The PDK used here is IHP SG13G2 with a modified .lib file: the timing, capacitance and power values were changed, while the .lef, .gds and wire RC files are unchanged. All results below are for the modified .lib, and differ from what the original PDK gives.

<file path="src/rtl/icache_pkg.sv">
// rtl/icache_pkg.sv - shared constants and state encoding for the instruction cache fetch port
package icache_pkg;

    // Default log2 of the number of cache lines (16 lines).
    localparam int ICACHE_INDEX_WIDTH = 4;

    typedef enum logic [1:0] {
        ICACHE_IDLE  = 2'd0,
        ICACHE_ISSUE = 2'd1,
        ICACHE_WAIT  = 2'd2
    } icache_state_e;

endpackage

</file>
<file path="src/rtl/icache_array.sv">
// rtl/icache_array.sv - direct-mapped valid/tag/data storage with combinational lookup and fill port
//
// Ports:
//   clk, rst      clock (rising edge), asynchronous active-high reset (clears valid bits only)
//   lookup_waddr  word address (byte address bits [31:2]) to look up
//   lookup_hit    line valid and tag matches
//   lookup_data   data word stored in the indexed line
//   fill_en       write the line selected by fill_waddr on the next rising edge
//   fill_waddr    word address of the line being filled
//   fill_data     word written into the line
module icache_array
    import icache_pkg::*;
#(
    parameter int INDEX_WIDTH = ICACHE_INDEX_WIDTH
) (
    input  logic        clk,
    input  logic        rst,
    input  logic [29:0] lookup_waddr,
    output logic        lookup_hit,
    output logic [31:0] lookup_data,
    input  logic        fill_en,
    input  logic [29:0] fill_waddr,
    input  logic [31:0] fill_data
);

    localparam int TAG_WIDTH = 30 - INDEX_WIDTH;
    localparam int LINES     = 1 << INDEX_WIDTH;

    logic [LINES-1:0]     valid_q;
    logic [LINES-1:0]     valid_d;
    logic [TAG_WIDTH-1:0] tag_q  [LINES];
    logic [31:0]          data_q [LINES];

    logic [INDEX_WIDTH-1:0] lookup_idx;
    logic [TAG_WIDTH-1:0]   lookup_tag;
    logic [INDEX_WIDTH-1:0] fill_idx;
    logic [TAG_WIDTH-1:0]   fill_tag;

    assign lookup_idx = lookup_waddr[INDEX_WIDTH-1:0];
    assign lookup_tag = lookup_waddr[29:INDEX_WIDTH];
    assign fill_idx   = fill_waddr[INDEX_WIDTH-1:0];
    assign fill_tag   = fill_waddr[29:INDEX_WIDTH];

    // Tag compare is only meaningful for valid lines; tag/data are never reset.
    assign lookup_hit  = valid_q[lookup_idx] && (tag_q[lookup_idx] == lookup_tag);
    assign lookup_data = data_q[lookup_idx];

    always_comb begin
        valid_d = valid_q;
        if (fill_en) begin
            valid_d[fill_idx] = 1'b1;
        end
    end

    always_ff @(posedge clk or posedge rst) begin
        if (rst) begin
            valid_q <= '0;
        end else begin
            valid_q <= valid_d;
        end
    end

    always_ff @(posedge clk) begin
        if (fill_en) begin
            tag_q[fill_idx]  <= fill_tag;
            data_q[fill_idx] <= fill_data;
        end
    end

endmodule

</file>
<file path="src/rtl/icache_fetch_port.sv">
// rtl/icache_fetch_port.sv - direct-mapped one-word-line icache between fetch unit and memory controller IC port
//
// Optional feature macro: ICACHE_PERF_EN (adds hit_count / miss_count outputs).
//
// Ports:
//   clk, rst     clock (rising edge), asynchronous active-high reset
//   rdy          global ready; low freezes all state and outputs
//   fetch_req    fetch request, accepted only while fetch_busy is low
//   fetch_addr   fetch PC (bits [1:0] ignored)
//   fetch_flush  discard the in-flight fetch
//   fetch_busy   high whenever a miss is being serviced
//   fetch_rdy    one-cycle pulse, fetch_ins valid
//   fetch_ins    returned instruction word
//   ic_enable    memory controller can accept a request
//   ins, ins_rdy returned word and its one-cycle valid pulse
//   ic_flag      one-cycle request pulse to the memory controller
//   ins_addr     word-aligned miss address, stable until ins_rdy
//   hit_count, miss_count  (ICACHE_PERF_EN only) accepted hit / miss counters
module icache_fetch_port
    import icache_pkg::*;
#(
    parameter int INDEX_WIDTH = ICACHE_INDEX_WIDTH
) (
    input  logic        clk,
    input  logic        rst,
    input  logic        rdy,
    input  logic        fetch_req,
    input  logic [31:0] fetch_addr,
    input  logic        fetch_flush,
    output logic        fetch_busy,
    output logic        fetch_rdy,
    output logic [31:0] fetch_ins,
    input  logic        ic_enable,
    input  logic [31:0] ins,
    input  logic        ins_rdy,
    output logic        ic_flag,
    output logic [31:0] ins_addr
`ifdef ICACHE_PERF_EN
    ,
    output logic [31:0] hit_count,
    output logic [31:0] miss_count
`endif
);

    icache_state_e state_q, state_d;
    logic          drop_q, drop_d;
    logic          fetch_rdy_q, fetch_rdy_d;
    logic [31:0]   fetch_ins_q, fetch_ins_d;
    logic          ic_flag_q, ic_flag_d;
    logic [31:0]   ins_addr_q, ins_addr_d;
    logic          fill_req;
    logic          lookup_hit;
    logic [31:0]   lookup_data;

`ifdef ICACHE_PERF_EN
    logic [31:0] hit_count_q, hit_count_d;
    logic [31:0] miss_count_q, miss_count_d;
`endif

    icache_array #(
        .INDEX_WIDTH (INDEX_WIDTH)
    ) u_array (
        .clk          (clk),
        .rst          (rst),
        .lookup_waddr (fetch_addr[31:2]),
        .lookup_hit   (lookup_hit),
        .lookup_data  (lookup_data),
        .fill_en      (fill_req && rdy),
        .fill_waddr   (ins_addr_q[31:2]),
        .fill_data    (ins)
    );

    always_comb begin
        state_d     = state_q;
        drop_d      = drop_q;
        fetch_rdy_d = 1'b0;
        fetch_ins_d = fetch_ins_q;
        ic_flag_d   = 1'b0;
        ins_addr_d  = ins_addr_q;
        fill_req    = 1'b0;
`ifdef ICACHE_PERF_EN
        hit_count_d  = hit_count_q;
        miss_count_d = miss_count_q;
`endif
        case (state_q)
            ICACHE_IDLE: begin
                if (!fetch_flush && fetch_req) begin
                    if (lookup_hit) begin
                        fetch_rdy_d = 1'b1;
                        fetch_ins_d = lookup_data;
`ifdef ICACHE_PERF_EN
                        hit_count_d = hit_count_q + 32'd1;
`endif
                    end else begin
                        ins_addr_d = fetch_addr & 32'hFFFF_FFFC;
                        drop_d     = 1'b0;
                        state_d    = ICACHE_ISSUE;
`ifdef ICACHE_PERF_EN
                        miss_count_d = miss_count_q + 32'd1;
`endif
                    end
                end
            end
            ICACHE_ISSUE: begin
                // Nothing is outstanding yet, so a flush simply abandons the miss.
                if (fetch_flush) begin
                    drop_d  = 1'b0;
                    state_d = ICACHE_IDLE;
                end else if (ic_enable) begin
                    ic_flag_d = 1'b1;
                    state_d   = ICACHE_WAIT;
                end
            end
            ICACHE_WAIT: begin
                if (ins_rdy) begin
                    fill_req = 1'b1;
                    state_d  = ICACHE_IDLE;
                    drop_d   = 1'b0;
                    if (!drop_q && !fetch_flush) begin
                        fetch_rdy_d = 1'b1;
                        fetch_ins_d = ins;
                    end
                end else if (fetch_flush) begin
                    // The request is already with the controller: let the fill land, suppress the return.
                    drop_d = 1'b1;
                end
            end
            default: begin
                state_d = ICACHE_IDLE;
            end
        endcase
    end

    always_ff @(posedge clk or posedge rst) begin
        if (rst) begin
            state_q     <= ICACHE_IDLE;
            drop_q      <= 1'b0;
            fetch_rdy_q <= 1'b0;
            fetch_ins_q <= 32'd0;
            ic_flag_q   <= 1'b0;
            ins_addr_q  <= 32'd0;
`ifdef ICACHE_PERF_EN
            hit_count_q  <= 32'd0;
            miss_count_q <= 32'd0;
`endif
        end else if (rdy) begin
            state_q     <= state_d;
            drop_q      <= drop_d;
            fetch_rdy_q <= fetch_rdy_d;
            fetch_ins_q <= fetch_ins_d;
            ic_flag_q   <= ic_flag_d;
            ins_addr_q  <= ins_addr_d;
`ifdef ICACHE_PERF_EN
            hit_count_q  <= hit_count_d;
            miss_count_q <= miss_count_d;
`endif
        end
    end

    assign fetch_busy = (state_q != ICACHE_IDLE);
    assign fetch_rdy  = fetch_rdy_q;
    assign fetch_ins  = fetch_ins_q;
    assign ic_flag    = ic_flag_q;
    assign ins_addr   = ins_addr_q;
`ifdef ICACHE_PERF_EN
    assign hit_count  = hit_count_q;
    assign miss_count = miss_count_q;
`endif

endmodule

</file>
<file path="config.mk">
export PLATFORM = ihp-sg13g2
export DESIGN_NAME = icache_fetch_port
export DESIGN_NICKNAME = d
export VERILOG_FILES = /design/src/rtl/icache_pkg.sv /design/src/rtl/icache_array.sv /design/src/rtl/icache_fetch_port.sv
export SDC_FILE = /design/constraint.sdc
export NUM_CORES = 1
export LEC_CHECK = 0
export BUFFER_PORTS_ARGS = -buffer_cell sg13g2_buf_2
export CORE_ASPECT_RATIO = 0.6
export CORE_MARGIN = 20
export CORE_UTILIZATION = 36
export CTS_BUF_LIST = sg13g2_buf_16
export CTS_CLUSTER_DIAMETER = 60
export CTS_CLUSTER_SIZE = 8
export DETAILED_ROUTE_END_ITERATION = 10
export LIB_FILES = /design/modified/sg13g2_stdcell_typ_1p20V_25C.lib
export PLACE_DENSITY_LB_ADDON = 0.3
export SYNTH_ARGS = -nofsm -noshare
export SYNTH_HDL_FRONTEND = slang
export SYNTH_HIERARCHICAL = 1
export SYNTH_SLANG_ARGS = --single-unit
</file>
<file path="constraint.sdc">
create_clock -name clk -period 2.7 [get_ports clk]
set_input_delay 0.27 -clock clk [delete_from_list [all_inputs] [get_ports clk]]
set_output_delay 0.27 -clock clk [all_outputs]
set_load 0.02 [all_outputs]
</file>
<file path="ihp-sg13g2_excerpts/config.mk">
# Some lines of ihp-sg13g2/config.mk
# A value set with ?= is a default, which the design's own settings replace.
export DONT_USE_CELLS += \
sg13g2_lgcp_1 \
sg13g2_sighold \
sg13g2_slgcp_1 \
sg13g2_dfrbp_2
export MIN_ROUTING_LAYER    ?= Metal2
export MAX_ROUTING_LAYER    ?= Metal5
</file>
<file path="ihp-sg13g2_excerpts/tech.lef">
# Some lines of ihp-sg13g2/lef/sg13g2_tech.lef
LAYER Metal2
  TYPE ROUTING ;
  DIRECTION VERTICAL ;
  PITCH 0.48 ;
  WIDTH 0.20 ;
END Metal2
LAYER Metal3
  TYPE ROUTING ;
  DIRECTION HORIZONTAL ;
  PITCH 0.42 ;
  WIDTH 0.20 ;
END Metal3
LAYER Metal4
  TYPE ROUTING ;
  DIRECTION VERTICAL ;
  PITCH 0.48 ;
  WIDTH 0.20 ;
END Metal4
LAYER Metal5
  TYPE ROUTING ;
  DIRECTION HORIZONTAL ;
  PITCH 0.42 ;
  WIDTH 0.20 ;
END Metal5
# Some lines of ihp-sg13g2/lef/sg13g2_stdcell.lef
SITE CoreSite
  CLASS CORE ;
  SIZE 0.48 BY 3.78 ;
END CoreSite
</file>
<file path="ihp-sg13g2_excerpts/setRC.tcl">
# Some lines of ihp-sg13g2/setRC.tcl
# Resistance in kohm and capacitance in pF, per um of wire. Final timing uses extracted values instead.
set_layer_rc -layer Metal2 -resistance 2.53519E-03 -capacitance 1.69121E-04
set_layer_rc -layer Metal3 -resistance 1.54329E-03 -capacitance 1.82832E-04
set_layer_rc -layer Metal4 -resistance 6.31424E-04 -capacitance 1.66454E-04
set_layer_rc -layer Metal5 -resistance 6.84051E-04 -capacitance 8.57431E-05
set_wire_rc -signal -resistance 2.07259E-03 -capacitance 1.73072E-04
set_wire_rc -clock -resistance 2.48603E-03 -capacitance 1.44812E-04
</file>
<file path="ihp-sg13g2_excerpts/modified/cells.lib">
/* Modified .lib (not the original IHP SG13G2 values) */
/* An excerpt, not the whole library; the values are the modified ones that the flow read. It holds,
   for a selection of cell families, the type with the most instances after synthesis (run 1). Some
   cells of the worst setup path after synthesis (run 1) are included. Delay tables are given for
   some arcs of that path, cut to the rows and columns near its slews and loads. Of an arc's
   conditions, only those that set its delay on the path are kept. The other tables are samples, cut
   to their first index points. Other cells, attributes and tables are omitted. */
/* /design/modified/sg13g2_stdcell_typ_1p20V_25C.lib (modified) */
library (sg13g2_stdcell_typ_1p20V_25C) {
  delay_model : table_lookup;
  capacitive_load_unit (1,pf);
  leakage_power_unit : "1pW";
  time_unit : "1ns";
  voltage_unit : "1V";
  nom_voltage : 1.2;
  power_lut_template (POWER_7x7ds1) {
    variable_1 : input_transition_time;
    variable_2 : total_output_net_capacitance;
  }
  lu_table_template (TIMING_DELAY_7x7ds1) {
    variable_1 : input_net_transition;
    variable_2 : total_output_net_capacitance;
  }
  power_lut_template (passive_POWER_7x1ds1) {
    variable_1 : input_transition_time;
  }
  cell (sg13g2_a22oi_1) {
    area : 10.8486;
    cell_leakage_power : 172.193;
    pin (Y) {
      direction : "output";
      function : "!((A1*A2)+(B1*B2))";
      max_capacitance : 0.3;
      timing () {
        related_pin : "A1";
        timing_sense : negative_unate;
        timing_type : combinational;
        cell_rise (TIMING_DELAY_7x7ds1) {
          index_1 ("0.0186, 0.0966, 0.174");
          index_2 ("0.001, 0.0234");
          values ( \
            "0.0643496, 0.220804", \
            "0.0976133, 0.260439", \
            "0.117394, 0.293429" \
          );
        }
      }
    }
    pin (A1) {
      direction : "input";
      capacitance : 0.00328983;
      rise_capacitance : 0.0032654;
      fall_capacitance : 0.00331425;
    }
    pin (A2) {
      direction : "input";
      capacitance : 0.00328143;
      rise_capacitance : 0.00333588;
      fall_capacitance : 0.00322699;
    }
    pin (B1) {
      direction : "input";
      capacitance : 0.00322014;
      rise_capacitance : 0.00336555;
      fall_capacitance : 0.00307474;
    }
    pin (B2) {
      direction : "input";
      capacitance : 0.00319631;
      rise_capacitance : 0.00326352;
      fall_capacitance : 0.00312912;
    }
  }
  cell (sg13g2_and2_1) {
    area : 9.072;
    cell_leakage_power : 206.415;
    pin (X) {
      direction : "output";
      function : "(A*B)";
      max_capacitance : 0.3;
      timing () {
        related_pin : "A";
        timing_sense : positive_unate;
        timing_type : combinational;
        cell_rise (TIMING_DELAY_7x7ds1) {
          index_1 ("0.0186, 0.0966");
          index_2 ("0.001, 0.0234");
          values ( \
            "0.0696124, 0.141836", \
            "0.103412, 0.176657" \
          );
        }
      }
    }
    pin (A) {
      direction : "input";
      capacitance : 0.00287309;
      rise_capacitance : 0.00287514;
      fall_capacitance : 0.00287104;
    }
    pin (B) {
      direction : "input";
      capacitance : 0.00286582;
      rise_capacitance : 0.00292613;
      fall_capacitance : 0.0028055;
    }
  }
  cell (sg13g2_buf_1) {
    area : 7.2576;
    cell_leakage_power : 169.888;
    pin (X) {
      direction : "output";
      function : "A";
      max_capacitance : 0.3;
      internal_power () {
        related_pin : "A";
        rise_power (POWER_7x7ds1) {
          index_1 ("0.0186, 0.0966");
          index_2 ("0.001, 0.0234");
          values ( \
            "0.00531441, 0.00569571", \
            "0.00506204, 0.00537457" \
          );
        }
      }
    }
    pin (A) {
      direction : "input";
      capacitance : 0.00224076;
      rise_capacitance : 0.0022698;
      fall_capacitance : 0.00221171;
    }
  }
  cell (sg13g2_buf_4) {
    area : 14.5152;
    pin (X) {
      direction : "output";
      function : "A";
      max_capacitance : 1.2;
      timing () {
        related_pin : "A";
        timing_sense : positive_unate;
        timing_type : combinational;
        cell_rise (TIMING_DELAY_7x7ds1) {
          index_1 ("0.0186, 0.0966, 0.174");
          index_2 ("0.0936, 0.156, 0.2592");
          values ( \
            "0.111319, 0.144775, 0.199362", \
            "0.143909, 0.177192, 0.231894", \
            "0.168214, 0.201368, 0.255868" \
          );
        }
      }
    }
    pin (A) {
      direction : "input";
      capacitance : 0.00366513;
      rise_capacitance : 0.00382061;
      fall_capacitance : 0.00350966;
    }
  }
  cell (sg13g2_dfrbpq_1) {
    area : 48.9888;
    cell_leakage_power : 684.091;
    pin (Q) {
      direction : "output";
      function : "IQ";
      max_capacitance : 0.3;
      timing () {
        related_pin : "CLK";
        timing_sense : non_unate;
        timing_type : rising_edge;
        cell_rise (TIMING_DELAY_7x7ds1) {
          index_1 ("0.0186, 0.0966");
          index_2 ("0.001, 0.0234, 0.039");
          values ( \
            "0.211021, 0.299101, 0.357577", \
            "0.261742, 0.350598, 0.409231" \
          );
        }
      }
    }
    pin (CLK) {
      direction : "input";
      capacitance : 0.00232653;
      rise_capacitance : 0.00249425;
      fall_capacitance : 0.00213085;
      internal_power () {
        rise_power (passive_POWER_7x1ds1) {
          index_1 ("0.0186, 0.0966, 0.174");
          values ( \
            "0.0110468, 0.0106605, 0.0106869" \
          );
        }
      }
    }
    pin (D) {
      direction : "input";
      capacitance : 0.00119248;
      rise_capacitance : 0.00118401;
      fall_capacitance : 0.00120096;
    }
    pin (RESET_B) {
      direction : "input";
      capacitance : 0.00427279;
      rise_capacitance : 0.00428114;
      fall_capacitance : 0.00426584;
    }
    ff (IQ,IQN) {
      clear : "RESET_B'";
      clocked_on : "CLK";
      next_state : "D";
    }
  }
  cell (sg13g2_inv_1) {
    area : 5.4432;
    cell_leakage_power : 94.5048;
    pin (Y) {
      direction : "output";
      function : "!(A)";
      max_capacitance : 0.3;
      timing () {
        related_pin : "A";
        timing_sense : negative_unate;
        timing_type : combinational;
        cell_rise (TIMING_DELAY_7x7ds1) {
          index_1 ("0.0186, 0.0966, 0.174");
          index_2 ("0.001, 0.0234, 0.039");
          values ( \
            "0.0176856, 0.0730113, 0.110198", \
            "0.0342567, 0.109546, 0.148214", \
            "0.042535, 0.138486, 0.181664" \
          );
        }
      }
    }
    pin (A) {
      direction : "input";
      capacitance : 0.00232263;
      rise_capacitance : 0.00236455;
      fall_capacitance : 0.00228073;
    }
  }
  cell (sg13g2_mux2_1) {
    area : 18.144;
    cell_leakage_power : 312.851;
    pin (X) {
      direction : "output";
      function : "(!S*A0)+(S*A1)";
      max_capacitance : 0.3;
      internal_power () {
        related_pin : "S";
        rise_power (POWER_7x7ds1) {
          index_1 ("0.0186, 0.0966, 0.174");
          index_2 ("0.001, 0.0234");
          values ( \
            "0.00825986, 0.00860621", \
            "0.00817674, 0.00850552", \
            "0.00814835, 0.0084127" \
          );
        }
      }
    }
    pin (A0) {
      direction : "input";
      capacitance : 0.00311422;
      rise_capacitance : 0.00316177;
      fall_capacitance : 0.00306665;
    }
    pin (A1) {
      direction : "input";
      capacitance : 0.00323076;
      rise_capacitance : 0.00327813;
      fall_capacitance : 0.0031834;
    }
    pin (S) {
      direction : "input";
      capacitance : 0.00565635;
      rise_capacitance : 0.00570818;
      fall_capacitance : 0.00560451;
    }
  }
  cell (sg13g2_mux4_1) {
    area : 38.1024;
    pin (X) {
      direction : "output";
      function : "(A0*(!S0*!S1))+(A1*(S0*!S1))+(A2*(!S0*S1))+(A3*(S0*S1))";
      max_capacitance : 0.3;
      timing () {
        related_pin : "A3";
        timing_sense : positive_unate;
        timing_type : combinational;
        cell_fall (TIMING_DELAY_7x7ds1) {
          index_1 ("0.0186, 0.0966, 0.174");
          index_2 ("0.001, 0.0234");
          values ( \
            "0.139033, 0.204599", \
            "0.163805, 0.229256", \
            "0.183988, 0.249882" \
          );
        }
      }
    }
    pin (A0) {
      direction : "input";
      capacitance : 0.00311629;
      rise_capacitance : 0.00316499;
      fall_capacitance : 0.00306759;
    }
    pin (A1) {
      direction : "input";
      capacitance : 0.00309091;
      rise_capacitance : 0.00313662;
      fall_capacitance : 0.00304521;
    }
    pin (A2) {
      direction : "input";
      capacitance : 0.00311478;
      rise_capacitance : 0.00316154;
      fall_capacitance : 0.00306802;
    }
    pin (A3) {
      direction : "input";
      capacitance : 0.00318395;
      rise_capacitance : 0.0032294;
      fall_capacitance : 0.00313849;
    }
    pin (S0) {
      direction : "input";
      capacitance : 0.00923863;
      rise_capacitance : 0.0110103;
      fall_capacitance : 0.00746693;
    }
    pin (S1) {
      direction : "input";
      capacitance : 0.00562022;
      rise_capacitance : 0.0056821;
      fall_capacitance : 0.00555834;
    }
  }
  cell (sg13g2_nand2b_1) {
    area : 9.072;
    cell_leakage_power : 106.753;
    pin (Y) {
      direction : "output";
      function : "!(!A_N*B)";
      max_capacitance : 0.3;
    }
    pin (A_N) {
      direction : "input";
      capacitance : 0.00266819;
      rise_capacitance : 0.0027038;
      fall_capacitance : 0.00263259;
    }
    pin (B) {
      direction : "input";
      capacitance : 0.00360019;
      rise_capacitance : 0.00374101;
      fall_capacitance : 0.00345938;
    }
  }
  cell (sg13g2_nand3_1) {
    area : 9.072;
    pin (Y) {
      direction : "output";
      function : "!(A*B*C)";
      max_capacitance : 0.3;
      timing () {
        related_pin : "C";
        timing_sense : negative_unate;
        timing_type : combinational;
        cell_fall (TIMING_DELAY_7x7ds1) {
          index_1 ("0.0966, 0.174");
          index_2 ("0.001, 0.0234");
          values ( \
            "0.0663143, 0.17901", \
            "0.0799112, 0.200146" \
          );
        }
      }
    }
    pin (A) {
      direction : "input";
      capacitance : 0.00342693;
      rise_capacitance : 0.00346973;
      fall_capacitance : 0.00338412;
    }
    pin (B) {
      direction : "input";
      capacitance : 0.00358129;
      rise_capacitance : 0.00370674;
      fall_capacitance : 0.00345584;
    }
    pin (C) {
      direction : "input";
      capacitance : 0.00354521;
      rise_capacitance : 0.0036893;
      fall_capacitance : 0.00340113;
    }
  }
  cell (sg13g2_nor2_1) {
    area : 7.2576;
    cell_leakage_power : 128.531;
    pin (Y) {
      direction : "output";
      function : "!(A+B)";
      max_capacitance : 0.3;
    }
    pin (A) {
      direction : "input";
      capacitance : 0.00343597;
      rise_capacitance : 0.00340376;
      fall_capacitance : 0.00346817;
    }
    pin (B) {
      direction : "input";
      capacitance : 0.00329854;
      rise_capacitance : 0.00338183;
      fall_capacitance : 0.00321523;
    }
  }
  cell (sg13g2_nor4_1) {
    area : 10.8864;
    pin (Y) {
      direction : "output";
      function : "!(A+B+C+D)";
      max_capacitance : 0.3;
      timing () {
        related_pin : "C";
        timing_sense : negative_unate;
        timing_type : combinational;
        cell_rise (TIMING_DELAY_7x7ds1) {
          index_1 ("0.0186, 0.0966, 0.174");
          index_2 ("0.001, 0.0234");
          values ( \
            "0.0800577, 0.298929", \
            "0.0996841, 0.320117", \
            "0.113609, 0.340192" \
          );
        }
      }
    }
    pin (A) {
      direction : "input";
      capacitance : 0.00337503;
      rise_capacitance : 0.00333621;
      fall_capacitance : 0.00341383;
    }
    pin (B) {
      direction : "input";
      capacitance : 0.00339339;
      rise_capacitance : 0.00338307;
      fall_capacitance : 0.0034037;
    }
    pin (C) {
      direction : "input";
      capacitance : 0.00335873;
      rise_capacitance : 0.00337437;
      fall_capacitance : 0.00334308;
    }
    pin (D) {
      direction : "input";
      capacitance : 0.00320083;
      rise_capacitance : 0.00330464;
      fall_capacitance : 0.00309702;
    }
  }
  cell (sg13g2_o21ai_1) {
    area : 9.072;
    cell_leakage_power : 200.091;
    pin (Y) {
      direction : "output";
      function : "!((A1+A2)*B1)";
      max_capacitance : 0.3;
      timing () {
        related_pin : "A2";
        timing_sense : negative_unate;
        timing_type : combinational;
        cell_rise (TIMING_DELAY_7x7ds1) {
          index_1 ("0.0186, 0.0966, 0.174");
          index_2 ("0.001, 0.0234, 0.039");
          values ( \
            "0.0672564, 0.248819, 0.372296", \
            "0.101082, 0.289791, 0.413673", \
            "0.124823, 0.329814, 0.454201" \
          );
        }
      }
    }
    pin (A1) {
      direction : "input";
      capacitance : 0.00364127;
      rise_capacitance : 0.00374131;
      fall_capacitance : 0.00354123;
    }
    pin (A2) {
      direction : "input";
      capacitance : 0.00360785;
      rise_capacitance : 0.00380974;
      fall_capacitance : 0.00340595;
    }
    pin (B1) {
      direction : "input";
      capacitance : 0.0034664;
      rise_capacitance : 0.00356359;
      fall_capacitance : 0.00336921;
    }
  }
  cell (sg13g2_or2_1) {
    area : 9.072;
    cell_leakage_power : 98.8097;
    pin (X) {
      direction : "output";
      function : "(A+B)";
      max_capacitance : 0.3;
      timing () {
        related_pin : "A";
        timing_sense : positive_unate;
        timing_type : combinational;
        cell_rise (TIMING_DELAY_7x7ds1) {
          index_1 ("0.0186, 0.0966, 0.174");
          index_2 ("0.001, 0.0234");
          values ( \
            "0.065949, 0.143139", \
            "0.109431, 0.187233", \
            "0.137471, 0.216291" \
          );
        }
      }
    }
    pin (A) {
      direction : "input";
      capacitance : 0.00266625;
      rise_capacitance : 0.00265604;
      fall_capacitance : 0.00267645;
    }
    pin (B) {
      direction : "input";
      capacitance : 0.00248089;
      rise_capacitance : 0.00253688;
      fall_capacitance : 0.00242489;
    }
  }
  cell (sg13g2_tiehi) {
    area : 7.2576;
    cell_leakage_power : 47.0335;
    pin (L_HI) {
      direction : "output";
      function : "1";
    }
  }
  cell (sg13g2_xor2_1) {
    area : 14.5152;
    cell_leakage_power : 170.032;
    pin (X) {
      direction : "output";
      function : "(A^B)";
      max_capacitance : 0.3;
      timing () {
        related_pin : "B";
        timing_sense : positive_unate;
        timing_type : combinational;
        when : "!A";
        cell_fall (TIMING_DELAY_7x7ds1) {
          index_1 ("0.0186, 0.0966");
          index_2 ("0.001, 0.0234");
          values ( \
            "0.063962, 0.112082", \
            "0.0886206, 0.137882" \
          );
        }
      }
    }
    pin (A) {
      direction : "input";
      capacitance : 0.0063198;
      rise_capacitance : 0.00639502;
      fall_capacitance : 0.00624457;
    }
    pin (B) {
      direction : "input";
      capacitance : 0.00564917;
      rise_capacitance : 0.00573845;
      fall_capacitance : 0.0055599;
    }
  }
}
</file>
(results with the modified .lib)
; Word level (Yosys, flattened, before mapping)
; Memories as Yosys holds them, arrays and structs flattened.
; Cells that the tools add are included.
[word_totals]
reg_bits = 83
mem_bits_rw = 928
out_inout_bits = 67
word_cells = 73
n_memories = 2
[mem_list]
columns = name, words, width, read_ports, rd_ports_with_merged_regs, wr, line
row1 = u_array.data_q, 16, 32, 1, 0, 1, icache_array.sv:32  ; logic [31:0] data_q [LINES];
row2 = u_array.tag_q, 16, 26, 1, 0, 1, icache_array.sv:31  ; logic [TAG_WIDTH-1:0] tag_q [LINES];
[classes]
order_cmp = 3
eq_ne = 11
n_mux = 33
bitwise_logic = 2
reduce_logical = 15
[op_table]
columns = cell, n
row1 = 32-bit 2-to-1 mux, 4
row2 = 32-bit case mux with 2 select lines, 1
row3 = 26-bit == test, 1
row4 = 1-bit 2-to-1 mux, 18
row5 = 16-bit OR, 1
row6 = 2-bit inequality test (second input constant), 6
row7 = 6-bit AND reduction, 2
row8 = 4-bit by 5-bit < comparator with 1-bit output (second input constant), 2
row9 = 2-bit 2-to-1 mux, 5
row10 = 3-bit inequality test (second input constant), 2
row11 = 2-bit case mux with 3 select lines, 1
row12 = 1-bit logical AND, 5
row13 = 5-bit AND reduction, 1
row14 = 1-bit binary-select mux with 4-bit select, 1
row15 = 1-bit demux with 4-bit select, 1
row16 = 4-bit by 1-bit >= comparator with 1-bit output (second input constant), 1
row17 = 4-bit AND reduction, 1
row18 = 2-bit nonzero test, 2
row19 = 1-bit case mux with 3 select lines, 1
row20 = 3-bit nonzero test, 1
row21 = 2-bit by 1-bit == test with 1-bit output (second input constant), 1
row22 = 2-bit == test (second input constant), 1
row23 = 1-bit zero test, 2
row24 = 2-bit zero test, 1
row25 = other kinds (2), 2

; Longest topological paths before layout
; Gate-level depths: netlist (run 1).
[depth]
ltp_word = 6
depth_mapped = 18
depth_no_buf = 12

; Modules after synthesis
; The synthesis (run 1) kept the hierarchy.
[by_module_without_submodules]
columns = module, n_inst, cells_per_inst, area_each_um2, seq_area_each_um2
row1 = icache_array, 1, 2715, 78983.9, 46245.4
row2 = icache_fetch_port, 1, 210, 5559.2, 3282.2

; Worst setup path after synthesis (run 1)
; OpenSTA, ideal clock, no wires.
[synth_timing]
path_type = input-to-reg
start = in fetch_addr[4]
end = reg fetch_ins_q[0] (netlist: fetch_ins[0])
arrival_time_ns = 1.850
slack_ns = 0.692
stages = 16
n_path_buf = 6
path_cell_list = buf_8 > buf_8 > buf_8 > buf_4 > mux4_1 > mux4_1 > xor2_1 > nor4_1 > nand3_1 > nor4_2 > nand2_1 > o21ai_1 > nand3_1 > buf_2 > buf_4 > mux2_1
[synth_between]
elab_chain_cells = 5
elab_cells_between_ends = 11
cone_classes = eq/ne (2) / mux (5) / reduce/logical (2) / memory (2)
[synth_lines]
columns = item, line
row1 = "start, declared", icache_fetch_port.sv:28  ; input logic [31:0] fetch_addr,
row2 = memory 16 x 26 bit / 1-bit binary-select mux with 4-bit select (equally long branches), n/a
row3 = 26-bit == test / 1-bit 2-to-1 mux (equally long branches), icache_array.sv:45  ; assign lookup_hit = valid_q[lookup_idx] && (tag_q[lookup_idx] == lookup_tag);
row4 = 1-bit logical AND (*), icache_array.sv:45
row5 = named net lookup_hit, icache_fetch_port.sv:52  ; logic lookup_hit;
row6 = 2-bit inequality test (no source line) (*), n/a
row7 = 6-bit AND reduction (no source line) (*), n/a
row8 = "end signal, assigned", icache_fetch_port.sv:150  ; fetch_ins_q <= fetch_ins_d;
row9 = "end, declared", icache_fetch_port.sv:48  ; logic [31:0] fetch_ins_q, fetch_ins_d;
; Mark *: on every way through the listed nets, which the timed path passes. The rest lies on a longest branch. The select of a mux whose other input is x is not followed.
; A chain may end at the register's enable or synchronous reset.

; Worst setup path in the final report (run 1)
[layout_timing]
start = in fetch_addr[4]
end = reg fetch_ins_q[17] (netlist: fetch_ins[17])
; The elaborated chain is that of the path after synthesis.

; Use of the excerpt's cells after synthesis (run 1)
[synth_cells_by_type]
columns = lib_cell, n, area_um2
row1 = mux2_1, 1069, 19395.9
row2 = dfrbpq_1, 1011, 49527.7
row3 = mux4_1, 269, 10249.5
row4 = buf_1, 235, 1705.5
row5 = o21ai_1, 28, 254.0
row6 = inv_1, 28, 152.4
row7 = nor2_1, 20, 145.2
row8 = buf_4, 19, 275.8
row9 = nand2b_1, 19, 172.4
row10 = a22oi_1, 18, 195.3
row11 = xor2_1, 17, 246.8
row12 = or2_1, 17, 154.2
row13 = nand3_1, 13, 117.9
row14 = nor4_1, 5, 54.4
row15 = and2_1, 3, 27.2
row16 = tiehi, 1, 7.3
row17 = other types (20), 153, 1861.6
row18 = all cells, 2925, 84543.1

; Slew, load and delay along the worst setup path after synthesis (run 1)
; OpenSTA, ideal clock, no wires.
[synth_launch]
path_type = input-to-reg
port_arrival_ns = 0.2700
[synth_arcs]
columns = lib_cell, pins, edges, input_slew_ns, load_cap_pF, arc_delay_ns, t_out_ns
row1 = buf_8, A->X, rise->rise, 0.0000, 0.0393, 0.0469, 0.3169
row2 = buf_8, A->X, rise->rise, 0.0244, 0.1053, 0.0756, 0.3926
row3 = buf_8, A->X, rise->rise, 0.0494, 0.0904, 0.0806, 0.4732
row4 = buf_4, A->X, rise->rise, 0.0445, 0.0994, 0.1253, 0.5984
row5 = mux4_1, S0->X, rise->fall, 0.0858, 0.0031, 0.1917, 0.7901
row6 = mux4_1, A3->X, fall->fall, 0.0316, 0.0056, 0.1565, 0.9466
row7 = xor2_1, B->X, fall->fall, 0.0375, 0.0033, 0.0750, 1.0216
row8 = nor4_1, C->Y, fall->rise, 0.0348, 0.0037, 0.1104, 1.1321
row9 = nand3_1, C->Y, rise->fall, 0.1034, 0.0066, 0.0958, 1.2278
row10 = nor4_2, A->Y, fall->rise, 0.0664, 0.0064, 0.1305, 1.3584
row11 = nand2_1, B->Y, rise->fall, 0.0977, 0.0034, 0.0570, 1.4154
row12 = o21ai_1, A2->Y, fall->rise, 0.0325, 0.0037, 0.0954, 1.5108
row13 = nand3_1, B->Y, rise->fall, 0.0864, 0.0026, 0.0686, 1.5794
row14 = buf_2, A->X, fall->fall, 0.0448, 0.0273, 0.0827, 1.6621
row15 = buf_4, A->X, fall->fall, 0.0413, 0.0560, 0.0849, 1.7470
row16 = mux2_1, S->X, fall->rise, 0.0432, 0.0012, 0.1026, 1.8496
[synth_capture]
arrival_time_ns = 1.8496
t_required_ns = 2.5417
slack_ns = 0.6922

(results with the modified .lib)
==> impl_metrics.env, run 1 <==
export IMPL_outcome="complete, but fails checks"
export IMPL_failed_checks="fanout limit"
export IMPL_firstDrtPassIters=5
export IMPL_worst_setup_path_type="primary input to register"
export IMPL_clock_tree_buffer_depth=4
export IMPL_final_hold_viol_count=0
export IMPL_cts_clk_slew_worst_paths_ns=0.02
export IMPL_fillCellCount=12800
export IMPL_grt_max_degree=17
export IMPL_cp_data_arrival_time_ns=2.52
export IMPL_dr_wl_metal4_um=947
export IMPL_regArea_mm2=0.0495
export IMPL_detailedPlacementHpwl_um=128000
export IMPL_critPathBufInv=6
export IMPL_syn2layout_area_growth_pct=20.4
export IMPL_period_needed_ns=2.38
export IMPL_grt_overflow_total=0
export IMPL_r2r_start="u_array/tag_q[8][14]"
export IMPL_timing_critical_path_max_delay_family="buffers and inverters"
export IMPL_cts_root_buffer="sg13g2_buf_16"
export IMPL_clk_insertion_delay_late_ns=0.31
export IMPL_yosysSeqAreaShare_pct=58.6
export IMPL_floorplan_io_pins=138
export IMPL_setup_total_negative_slack_ns=0
export IMPL_metal3WireLength_um=88200
export IMPL_globalRouteTotalUtil_pct=7.94
export IMPL_vias=26000
export IMPL_multi_input_area_mm2=0.0318
export IMPL_synth_area_per_cell_um2=28.9
export IMPL_slowest_cp_cell="sg13g2_a221oi_1"
export IMPL_well_tap_count=0
export IMPL_cts_post_setup_buffers_inserted=0
export IMPL_grtUsagemetal3_pct=15.0
export IMPL_r2r_end="fetch_ins[17]"
export IMPL_synth_top_area_share_pct=58.6
export IMPL_clock_tree_htree_level_count=5
export IMPL_number_of_standard_cells_after_synthesis=2925
export IMPL_maxSlewViolCount=0
export IMPL_report_final_setup_viol=0
export IMPL_post_cts_resize_count=0
export IMPL_layout_common_cells="sg13g2_mux2_1, sg13g2_dfrbpq_1, sg13g2_tiehi"
export IMPL_cts_num_sinks=1011
export IMPL_worst_slew_pin_slew_ns=0.449
export IMPL_mappedNetlistArea_mm2=0.0845
export IMPL_worst_ir_drop_on_vdd_mv=6.34
export IMPL_antenna_found_initial=0
export IMPL_metal2Wirelength_um=82000
export IMPL_hold_path_class="primary input to register"
export IMPL_synth_top_cells_by_area="sg13g2_dfrbpq_1, sg13g2_mux2_1, sg13g2_mux4_1, sg13g2_buf_1, sg13g2_buf_2"
export IMPL_place_worst_setup_slack_ns=0.0445
export IMPL_cp_data_required_time_ns=2.85
export IMPL_die_width_um=666
export IMPL_drv_cap=0
export IMPL_netlist_cell_type_count=36
export IMPL_crit_path_cell_trace="buf_2 -> buf_2 -> buf_1 -> mux4_1 -> nand2b_1 -> o21ai_1 -> a221oi_1 -> nand3_1 -> or4_1 -> nor4_2 -> buf_8 -> nand2_1 -> o21ai_1 -> nand3_1 -> buf_2 -> buf_2 -> mux2_1"
export IMPL_worstSetupEndpointType="register"
export IMPL_fin_worst_hold_slack_ns=0.142
export IMPL_proportion_of_layout_cells_with_a_drive_suffix_above_1_pct=10.4
export IMPL_grt_metal2_use_pct=16.8
export IMPL_hold_path_depth=2
export IMPL_crit_path_max_incr_delay_ns=0.32
export IMPL_die_height_um=415
export IMPL_gr_usage_metal4_pct=0
export IMPL_layout_worst_path_cycle_share_pct=88.1
export IMPL_coreArea_mm2=0.232
export IMPL_drv_fanout=1
export IMPL_number_of_global_route_vias_before_repair=29800
export IMPL_crit_path_max_fanout=7
export IMPL_antenna_diode_count=0
export IMPL_gp_congestion=0.462
export IMPL_drcViolationCount=0
export IMPL_final_net_count=4373
export IMPL_wl_per_cell_um=39.7
export IMPL_post_detailed_route_via_to_cell_ratio=6.03
export IMPL_core_rows=98
export IMPL_timing_max_slew_rel_slack_pct=82.1
export IMPL_timing_hold_worst_start="rdy"
export IMPL_yosys_register_bits=1011
export IMPL_cts_made_buffers=179
export IMPL_most_repeated_library_cell_on_the_critical_path="sg13g2_buf_2"
export IMPL_synth_warning_count=4
export IMPL_busiest_layer="Metal2"
export IMPL_first_iter_violations=854
export IMPL_critPathLaunchType="primary input"
export IMPL_max_freq_mhz=420
export IMPL_yosysTopAreaCell="sg13g2_dfrbpq_1"
export IMPL_drt_total_wl_um=171000
export IMPL_power_density_cell_area_mw_per_mm2=394
export IMPL_buffer_ports_inserted=133
export IMPL_main_synth_ff_type="sg13g2_dfrbpq_1"
export IMPL_grt_setup_unrepaired="no"
export IMPL_tritoncts="done"
export IMPL_design_die_area_mm2=0.276
export IMPL_worstHoldEndpoint="drop_q"
export IMPL_ant_nets=0
export IMPL_timing_final_ws_setup_ns=0.322
export IMPL_grt_pass1_wl_um=248000
export IMPL_initial_utilization_pct=36.5
export IMPL_fin_total_pwr_mw=40.1
export IMPL_postCtsHoldBufs=0
export IMPL_worst_clock_skew_ns=0.0127
export IMPL_ff2ff_path_depth=15
export IMPL_mostFrequentLayoutCell="sg13g2_mux2_1"
export IMPL_reg2reg_slack_ns=0.41
export IMPL_total_leakage_power_nw=7840
-- flip-flops by register name (all words and copies together), names as in the netlist, 2 cells and up --
name,count
fetch_ins,32
ins_addr,30
state_q,2
u_array/data_q,512
u_array/tag_q,416
u_array/valid_q,16
-- metrics by stage --
stage	util (%)	instances	cell area [µm²]
after global routing	43.9	4316	102000
final	43.9	4316	102000
after detailed placement	40.3	4121	93400
after CTS	43.9	4316	102000
after floorplan	-	3853	91300
after global placement	40.3	4121	93400
-- Yosys cell counts (11+ instances only) --
master,number
sg13g2_mux2_1,1069
sg13g2_dfrbpq_1,1011
sg13g2_mux4_1,269
sg13g2_buf_1,235
sg13g2_buf_2,55
sg13g2_inv_1,28
sg13g2_o21ai_1,28
sg13g2_nor2_1,20
sg13g2_buf_4,19
sg13g2_nand2b_1,19
sg13g2_a22oi_1,18
sg13g2_or2_1,17
sg13g2_xor2_1,17
sg13g2_a21oi_1,15
sg13g2_nor3_1,15
sg13g2_nand3_1,13
sg13g2_buf_8,12
sg13g2_nand2_1,11
sg13g2_xnor2_1,11
-- how the worst max path moves through the flow --
stage | start | endpoint | slack (ns) | depth (start not counted)
6_report | fetch_addr[4] | fetch_ins[17] | 0.32 | 17
4_1_cts | u_array/tag_q[4][17] | fetch_ins[17] | 0.39 | 15
3_5_place_dp | fetch_addr[4] | fetch_ins[26] | 0.04 | 17
3_3_place_gp | fetch_addr[4] | fetch_ins[29] | 0.07 | 17
5_1_grt | u_array/tag_q[13][17] | fetch_ins[17] | 0.24 | 15
2_1_floorplan | fetch_addr[4] | fetch_ins[0] | 0.69 | 16
-- kinds of logic (layout without fill, tap and decap cells) --
kind of cell           Yosys count  in the layout  share of synthesized area (%)
AO/OA/AOI/OAI                   65             65                          0.761
XOR/XNOR                        28             28                          0.481
buffers and inverters          357            820                           3.74
flip-flops                    1011           1011                           58.6
multiplexers                  1339           1339                           35.1
other                            2            930                         0.0172
AND/OR/NAND/NOR                123            123                           1.33
-- where the power goes --
group / switching (mW) / internal, mW / total, mW
clock network: 4.59 / 9.10 / 13.7
registers: 0.692 / 22.6 / 23.3
logic: 1.49 / 1.62 / 3.11
total: 6.77 / 33.3 / 40.1
-- area by class of cell --
class	instances	share of cell area, %
inverter	31	0.171
clock buffer	181	8.07
timing repair buffer	594	5.06
sequential	1011	48.7
clock inverter	14	0.105
multi-input combinational	1555	31.3
tie	930	6.63
-- routing by layer --
| metal | share of wire (%) | up-vias |
|---|---|---|
| Metal4 | 0.55 | 0 |
| Metal2 | 48 | 12200 |
| Metal5 | 0 | - |
| Metal3 | 52 | 143 |
| Metal1 | - | 13700 |
(Power assumes the default switching activity.)
==> inputs of run 2 (changes only) <==
--- a/config.mk
+++ b/config.mk
@@ -6,7 +6,6 @@
 export NUM_CORES = 1
 export LEC_CHECK = 0
 export BUFFER_PORTS_ARGS = -buffer_cell sg13g2_buf_2
-export CORE_ASPECT_RATIO = 0.6
 export CORE_MARGIN = 20
 export CORE_UTILIZATION = 36
 export CTS_BUF_LIST = sg13g2_buf_16
==> constraint.sdc (replaced) <==
create_clock -name clk -period 2.1 [get_ports clk]
set_input_delay 0.21 -clock clk [delete_from_list [all_inputs] [get_ports clk]]
set_output_delay 0.21 -clock clk [all_outputs]
set_load 0.02 [all_outputs]
(results with the modified .lib)
==> impl_metrics.env, run 2 (same netlist as run 1, synthesis figures left out) <==
export IMPL_worst_setup_path_type="register to register"
export IMPL_cts_clk_slew_worst_paths_ns=0.02
export IMPL_top_register="u_array/data_q"
export IMPL_final_hold_viol_count=0
export IMPL_r2r_start="u_array/tag_q[2][3]"
export IMPL_syn2layout_area_growth_pct=24.6
export IMPL_place_worst_setup_slack_ns=-0.534
export IMPL_timing_final_ws_setup_ns=-0.138
export IMPL_cp_data_required_time_ns=2.25
export IMPL_crit_path_max_fanout=3
export IMPL_fin_worst_hold_slack_ns=0.0995
export IMPL_worst_clock_skew_ns=0.0165
export IMPL_initial_utilization_pct=36.4
export IMPL_coreArea_mm2=0.233
export IMPL_mostFrequentLayoutCell="sg13g2_mux2_1"
export IMPL_first_iter_violations=872
export IMPL_drt_total_wl_um=170000
export IMPL_layout_common_cells="sg13g2_mux2_1, sg13g2_dfrbpq_1, sg13g2_tiehi"
export IMPL_die_width_um=525
export IMPL_final_net_count=4599
export IMPL_cp_data_arrival_time_ns=2.39
export IMPL_worst_ir_drop_on_vdd_mv=10.7
export IMPL_grt_overflow_total=0
export IMPL_drv_cap=0
export IMPL_outcome="complete, but fails checks"
export IMPL_ant_nets=0
export IMPL_worstSetupEndpointType="register"
export IMPL_startpoint="u_array/tag_q[2][3]"
export IMPL_total_leakage_power_nw=7800
export IMPL_layout_worst_path_cycle_share_pct=107
export IMPL_clock_tree_htree_level_count=5
export IMPL_report_final_setup_viol=63
export IMPL_timing_hold_worst_start="ins[10]"
export IMPL_globalRouteTotalUtil_pct=7.90
export IMPL_failed_checks="fanout limit, setup timing"
export IMPL_cts_root_buffer="sg13g2_buf_16"
export IMPL_detailedPlacementHpwl_um=126000
export IMPL_largest_register_ffs=512
export IMPL_grt_pass1_wl_um=247000
export IMPL_clk_insertion_delay_late_ns=0.31
export IMPL_firstDrtPassIters=5
export IMPL_post_detailed_route_via_to_cell_ratio=5.83
export IMPL_well_tap_count=0
export IMPL_drcViolationCount=0
export IMPL_clock_tree_buffer_depth=4
export IMPL_grt_max_degree=17
export IMPL_proportion_of_layout_cells_with_a_drive_suffix_above_1_pct=12.6
export IMPL_worst_slew_pin_slew_ns=0.478
export IMPL_vias=26700
export IMPL_drv_fanout=1
export IMPL_max_freq_mhz=447
export IMPL_cts_made_buffers=186
export IMPL_tritoncts="done"
export IMPL_floorplan_io_pins=138
export IMPL_power_density_cell_area_mw_per_mm2=502
export IMPL_timing_max_slew_rel_slack_pct=80.9
export IMPL_period_needed_ns=2.24
export IMPL_wl_per_cell_um=37.1
export IMPL_antenna_diode_count=0
export IMPL_antenna_found_initial=1
export IMPL_die_height_um=525
export IMPL_number_of_global_route_vias_before_repair=30100
export IMPL_maxSlewViolCount=0
export IMPL_hold_path_class="primary input to register"
export IMPL_buffer_ports_inserted=133
export IMPL_cts_num_sinks=1011
export IMPL_core_rows=127
export IMPL_grt_setup_unrepaired="yes"
export IMPL_critPathLaunchType="register"
export IMPL_design_die_area_mm2=0.275
export IMPL_gp_congestion=0.472
-- run 2: cell count changes in the layout (fill, tap and decap cells not counted), sizes merged --
cell,before,now
inv,45,74
dlygate4sd3,0,10
buf,775,998
-- run 2: final timing paths --
kind	endpoint	slack (ns)	cells past startpoint
min	u_array/data_q[11][10]	0.1	2
max	fetch_ins[14]	-0.14	17
max in group asynchronous	ins_addr[6]	1.17	5
min reg2reg	fetch_ins[1]	0.37	1
min in group asynchronous	u_array/valid_q[9]	0.14	2
max reg2reg	fetch_ins[14]	-0.14	17
-- run 2: power by group --
part,internal (mW),total [mW],switching (mW)
Sequential,29.0,29.9,0.884
Clock,12.6,18.7,6.08
Combinational,2.24,4.21,1.98
-- run 2: cell type report --
type | instances | area, µm²
sequential | 1011 | 49500
clock inverter | 43 | 318
fill | 12700 | 127000
multi-input combinational | 1555 | 31900
clock buffer | 195 | 8850
timing repair buffer | 813 | 7850
inverter | 31 | 174
tie | 930 | 6750
-- run 2: through the flow --
step	cell area (µm²)	instances	total power, mW	utilization [%]	setup TNS, ns
floorplan	91300	3853	32.7	-	0
global placement	95700	4323	34.2	41.1	-27.51
global route	105000	4578	54.3	45.3	-13.38
finish	105000	4578	52.8	45.3	-4.54
detailed placement	95700	4323	34.2	41.1	-27.50
CTS	105000	4576	53.0	45.3	-9.44
-- run 2: layer usage --
metal | GRT usage [%] | routed length, µm
Metal5 | 0 | 33
Metal4 | 0.0720 | 1220
Metal3 | 14.2 | 82800
Metal2 | 17.6 | 85700
-- run 2: what timing repair did --
item                                    CTS  global route
pin swaps                                 8             6
hold buffers                              7             3
setup buffers                             8             4
gates resized for setup                  20            10
hold endpoints to repair                 10             3
endpoints found under the setup margin   64            65
-- run 2: worst max-delay path, stage by stage (launching register included) --
cell and delay, ns:
sg13g2_dfrbpq_1 0.24, sg13g2_mux4_1 0.16, sg13g2_mux2_2 0.14, sg13g2_a221oi_1 0.18, sg13g2_buf_1 0.08, sg13g2_nand4_1 0.10, sg13g2_buf_2 0.08, sg13g2_o21ai_1 0.10
sg13g2_o21ai_1 0.11, sg13g2_nor4_2 0.21, sg13g2_buf_8 0.10, sg13g2_nand2_2 0.03, sg13g2_o21ai_1 0.11, sg13g2_nand3_1 0.11, sg13g2_buf_8 0.09, sg13g2_buf_1 0.07
sg13g2_buf_2 0.07, sg13g2_mux2_1 0.10
==> inputs of run 3 (changes only) <==
--- a/config.mk
+++ b/config.mk
@@ -16,5 +16,4 @@
 export PLACE_DENSITY_LB_ADDON = 0.3
 export SYNTH_ARGS = -nofsm -noshare
 export SYNTH_HDL_FRONTEND = slang
-export SYNTH_HIERARCHICAL = 1
 export SYNTH_SLANG_ARGS = --single-unit
(results with the modified .lib)
==> impl_metrics.env, run 3 <==
export IMPL_outcome="complete, but fails checks"
export IMPL_failed_checks="fanout limit"
export IMPL_gp_congestion=0.488
export IMPL_cellInternalPower_mw=43.6
export IMPL_core_rows=127
export IMPL_ff2ff_path_depth=12
export IMPL_crit_path_max_fanout=8
export IMPL_detailedPlacementHpwl_um=120000
export IMPL_drv_fanout=1
export IMPL_synth_most_common_cell="sg13g2_mux2_1"
export IMPL_cts_post_setup_buffers_inserted=0
export IMPL_grt_setup_unrepaired="no"
export IMPL_post_synth_most_frequent_cells="sg13g2_mux2_1, sg13g2_dfrbpq_1, sg13g2_mux4_1"
export IMPL_die_height_um=526
export IMPL_grt_pass1_wl_um=238000
export IMPL_drv_cap=0
export IMPL_final_core_utilization_pct=44.7
export IMPL_syn2layout_area_growth_pct=22.8
export IMPL_first_iter_violations=856
export IMPL_clock_tree_buffer_depth=4
export IMPL_power_density_cell_area_mw_per_mm2=501
export IMPL_final_net_count=4405
export IMPL_cts_root_buffer="sg13g2_buf_16"
export IMPL_worstHoldEndpoint="u_array.data_q[8][26]"
export IMPL_largest_register_ffs=512
export IMPL_startpoint="u_array.tag_q[7][25]"
export IMPL_top_register="u_array.data_q"
export IMPL_fillCellCount=12800
export IMPL_globalRouteTotalUtil_pct=7.53
export IMPL_firstDrtPassIters=4
export IMPL_clock_tree_htree_level_count=5
export IMPL_hold_path_class="primary input to register"
export IMPL_r2r_end="fetch_ins[25]"
export IMPL_yosys_register_bits=1011
export IMPL_power_share_clock_pct=37.8
export IMPL_initial_utilization_pct=36.4
export IMPL_worst_clock_skew_ns=0.0247
export IMPL_vias=25700
export IMPL_design_die_area_mm2=0.276
export IMPL_multi_input_area_mm2=0.0317
export IMPL_coreArea_mm2=0.233
export IMPL_r2r_start="u_array.tag_q[7][25]"
export IMPL_main_synth_ff_type="sg13g2_dfrbpq_1"
export IMPL_antenna_diode_count=0
export IMPL_grt_overflow_total=0
export IMPL_buffer_ports_inserted=133
export IMPL_synth_area_per_cell_um2=29.4
export IMPL_timing_max_slew_rel_slack_pct=82.5
export IMPL_number_of_global_route_vias_before_repair=29000
export IMPL_synth_warning_count=1
export IMPL_post_detailed_route_via_to_cell_ratio=5.85
export IMPL_clk_insertion_delay_late_ns=0.31
export IMPL_cts_made_buffers=190
export IMPL_report_final_setup_viol=0
export IMPL_worst_slew_pin_slew_ns=0.439
export IMPL_mostFrequentLayoutCell="sg13g2_mux2_1"
export IMPL_die_width_um=526
export IMPL_mappedNetlistArea_mm2=0.0849
export IMPL_critPathLaunchType="register"
export IMPL_timing_hold_worst_start="ins[26]"
export IMPL_fin_total_pwr_mw=52.2
export IMPL_worst_setup_path_type="register to register"
export IMPL_power_sequential_fraction_pct=55.5
export IMPL_maxSlewViolCount=0
export IMPL_ant_nets=0
export IMPL_antenna_found_initial=0
export IMPL_hold_path_depth=2
export IMPL_synth_top_area_share_pct=58.3
export IMPL_yosysTopAreaCell="sg13g2_dfrbpq_1"
export IMPL_worst_ir_drop_on_vdd_mv=10.1
export IMPL_total_leakage_power_nw=7890
export IMPL_drt_total_wl_um=163000
export IMPL_cts_num_sinks=1011
export IMPL_yosysSeqAreaShare_pct=58.3
export IMPL_layout_worst_path_cycle_share_pct=96.5
export IMPL_final_hold_viol_count=0
export IMPL_proportion_of_layout_cells_with_a_drive_suffix_above_1_pct=12.3
export IMPL_floorplan_io_pins=138
export IMPL_share_comb_of_total_power_pct=6.8
export IMPL_cts_clk_slew_worst_paths_ns=0.02
export IMPL_power_switching_fraction_pct=16.5
export IMPL_number_of_standard_cells_after_synthesis=2886
export IMPL_synth_top_cells_by_area="sg13g2_dfrbpq_1, sg13g2_mux2_1, sg13g2_mux4_1, sg13g2_buf_1, sg13g2_buf_16"
export IMPL_wl_per_cell_um=37.2
export IMPL_max_freq_mhz=494
export IMPL_layout_common_cells="sg13g2_mux2_1, sg13g2_dfrbpq_1, sg13g2_tiehi"
export IMPL_tritoncts="done"
export IMPL_well_tap_count=0
export IMPL_worstSetupEndpointType="register"
export IMPL_power_switching_mw=8.61
export IMPL_netlist_cell_type_count=33
export IMPL_cp_data_arrival_time_ns=2.16
export IMPL_cp_data_required_time_ns=2.24
export IMPL_period_needed_ns=2.03
export IMPL_grt_max_degree=17
export IMPL_regArea_mm2=0.0495
export IMPL_drcViolationCount=0
export IMPL_reg2reg_slack_ns=0.07
run 3: cell count changes in the layout (fill, tap and decap cells not counted), moves of 17 or more:
cell / delta
sg13g2_buf_2: -25
sg13g2_buf_1: -123
sg13g2_mux2_1: +24
sg13g2_xnor2_1: +17
sg13g2_buf_8: -18
sg13g2_o21ai_1: -18
sg13g2_inv_1: -19
run 3: per-layer routing:
layer,wire length (µm),global-route usage (%),up-vias
Metal5,0,0,-
Metal4,1710,0.0238,0
Metal1,-,-,13700
Metal2,82700,17.1,11800
Metal3,79100,13.3,145
run 3: critical path, cell delays in order (launching register included):
cell and delay (ns):
sg13g2_dfrbpq_1 0.26, sg13g2_mux2_1 0.10, sg13g2_mux4_1 0.17, sg13g2_mux2_1 0.15
sg13g2_buf_1 0.05, sg13g2_a221oi_1 0.30, sg13g2_buf_1 0.11, sg13g2_nand4_1 0.14
sg13g2_buf_2 0.09, sg13g2_o21ai_1 0.14, sg13g2_buf_8 0.13, sg13g2_buf_8 0.09
sg13g2_mux2_1 0.13
run 3: worst max path at each step:
stage	endpoint
floorplan	fetch_ins[21]
global placement	fetch_ins[16]
detailed placement	fetch_ins[17]
CTS	fetch_ins[17]
global route	u_array.data_q[11][25]
finish	fetch_ins[25]
run 3: cell type report:
cell class / count / share of cell area (%)
inverter: 11 / 0.0574
tie: 930 / 6.48
clock inverter: 45 / 0.326
multi-input combinational: 1527 / 30.5
clock buffer: 208 / 9.05
sequential: 1011 / 47.5
timing repair buffer: 663 / 6.12
run 3: through the flow:
stage                     TNS, ns  cells  hold WS [ns]  setup slack [ns]  instance area [µm²]
final                           0   4395        0.0952            0.0741               104000
after global routing            0   4395      0.000232          0.000282               104000
after CTS                       0   4385       0.00150            0.0352               104000
after detailed placement   -17.54   4116         0.336            -0.351                94000
after global placement     -11.70   4115         0.333            -0.211                94000
after floorplan                 0   3814         0.320             0.431                91600
run 3: timing repair:
item / in CTS / in global routing
endpoints found under the hold margin: 26 / 22
hold buffers: 16 / 10
resized for setup: 0 / 4
endpoints found under the setup margin: 0 / 62
run 3: kinds of logic after synthesis:
kind of cell / Yosys count / synth area share [%]
flops: 1011 / 58.3
other cells: 2 / 0.0171
buf+inv: 346 / 4.27
simple gates: 108 / 1.19
xor+xnor: 42 / 0.718
mux: 1358 / 35.3
compound gates: 19 / 0.214
run 3: power groups by stage:
stage	combinational [mW]	sequential (mW)	clock, mW
4_1_cts	3.55	29.0	19.9
6_report	3.53	29.0	19.7
5_1_grt	3.87	29.1	20.6
3_3_place_gp	3.50	29.1	0
2_1_floorplan	2.61	28.9	0
3_5_place_dp	3.51	29.1	0
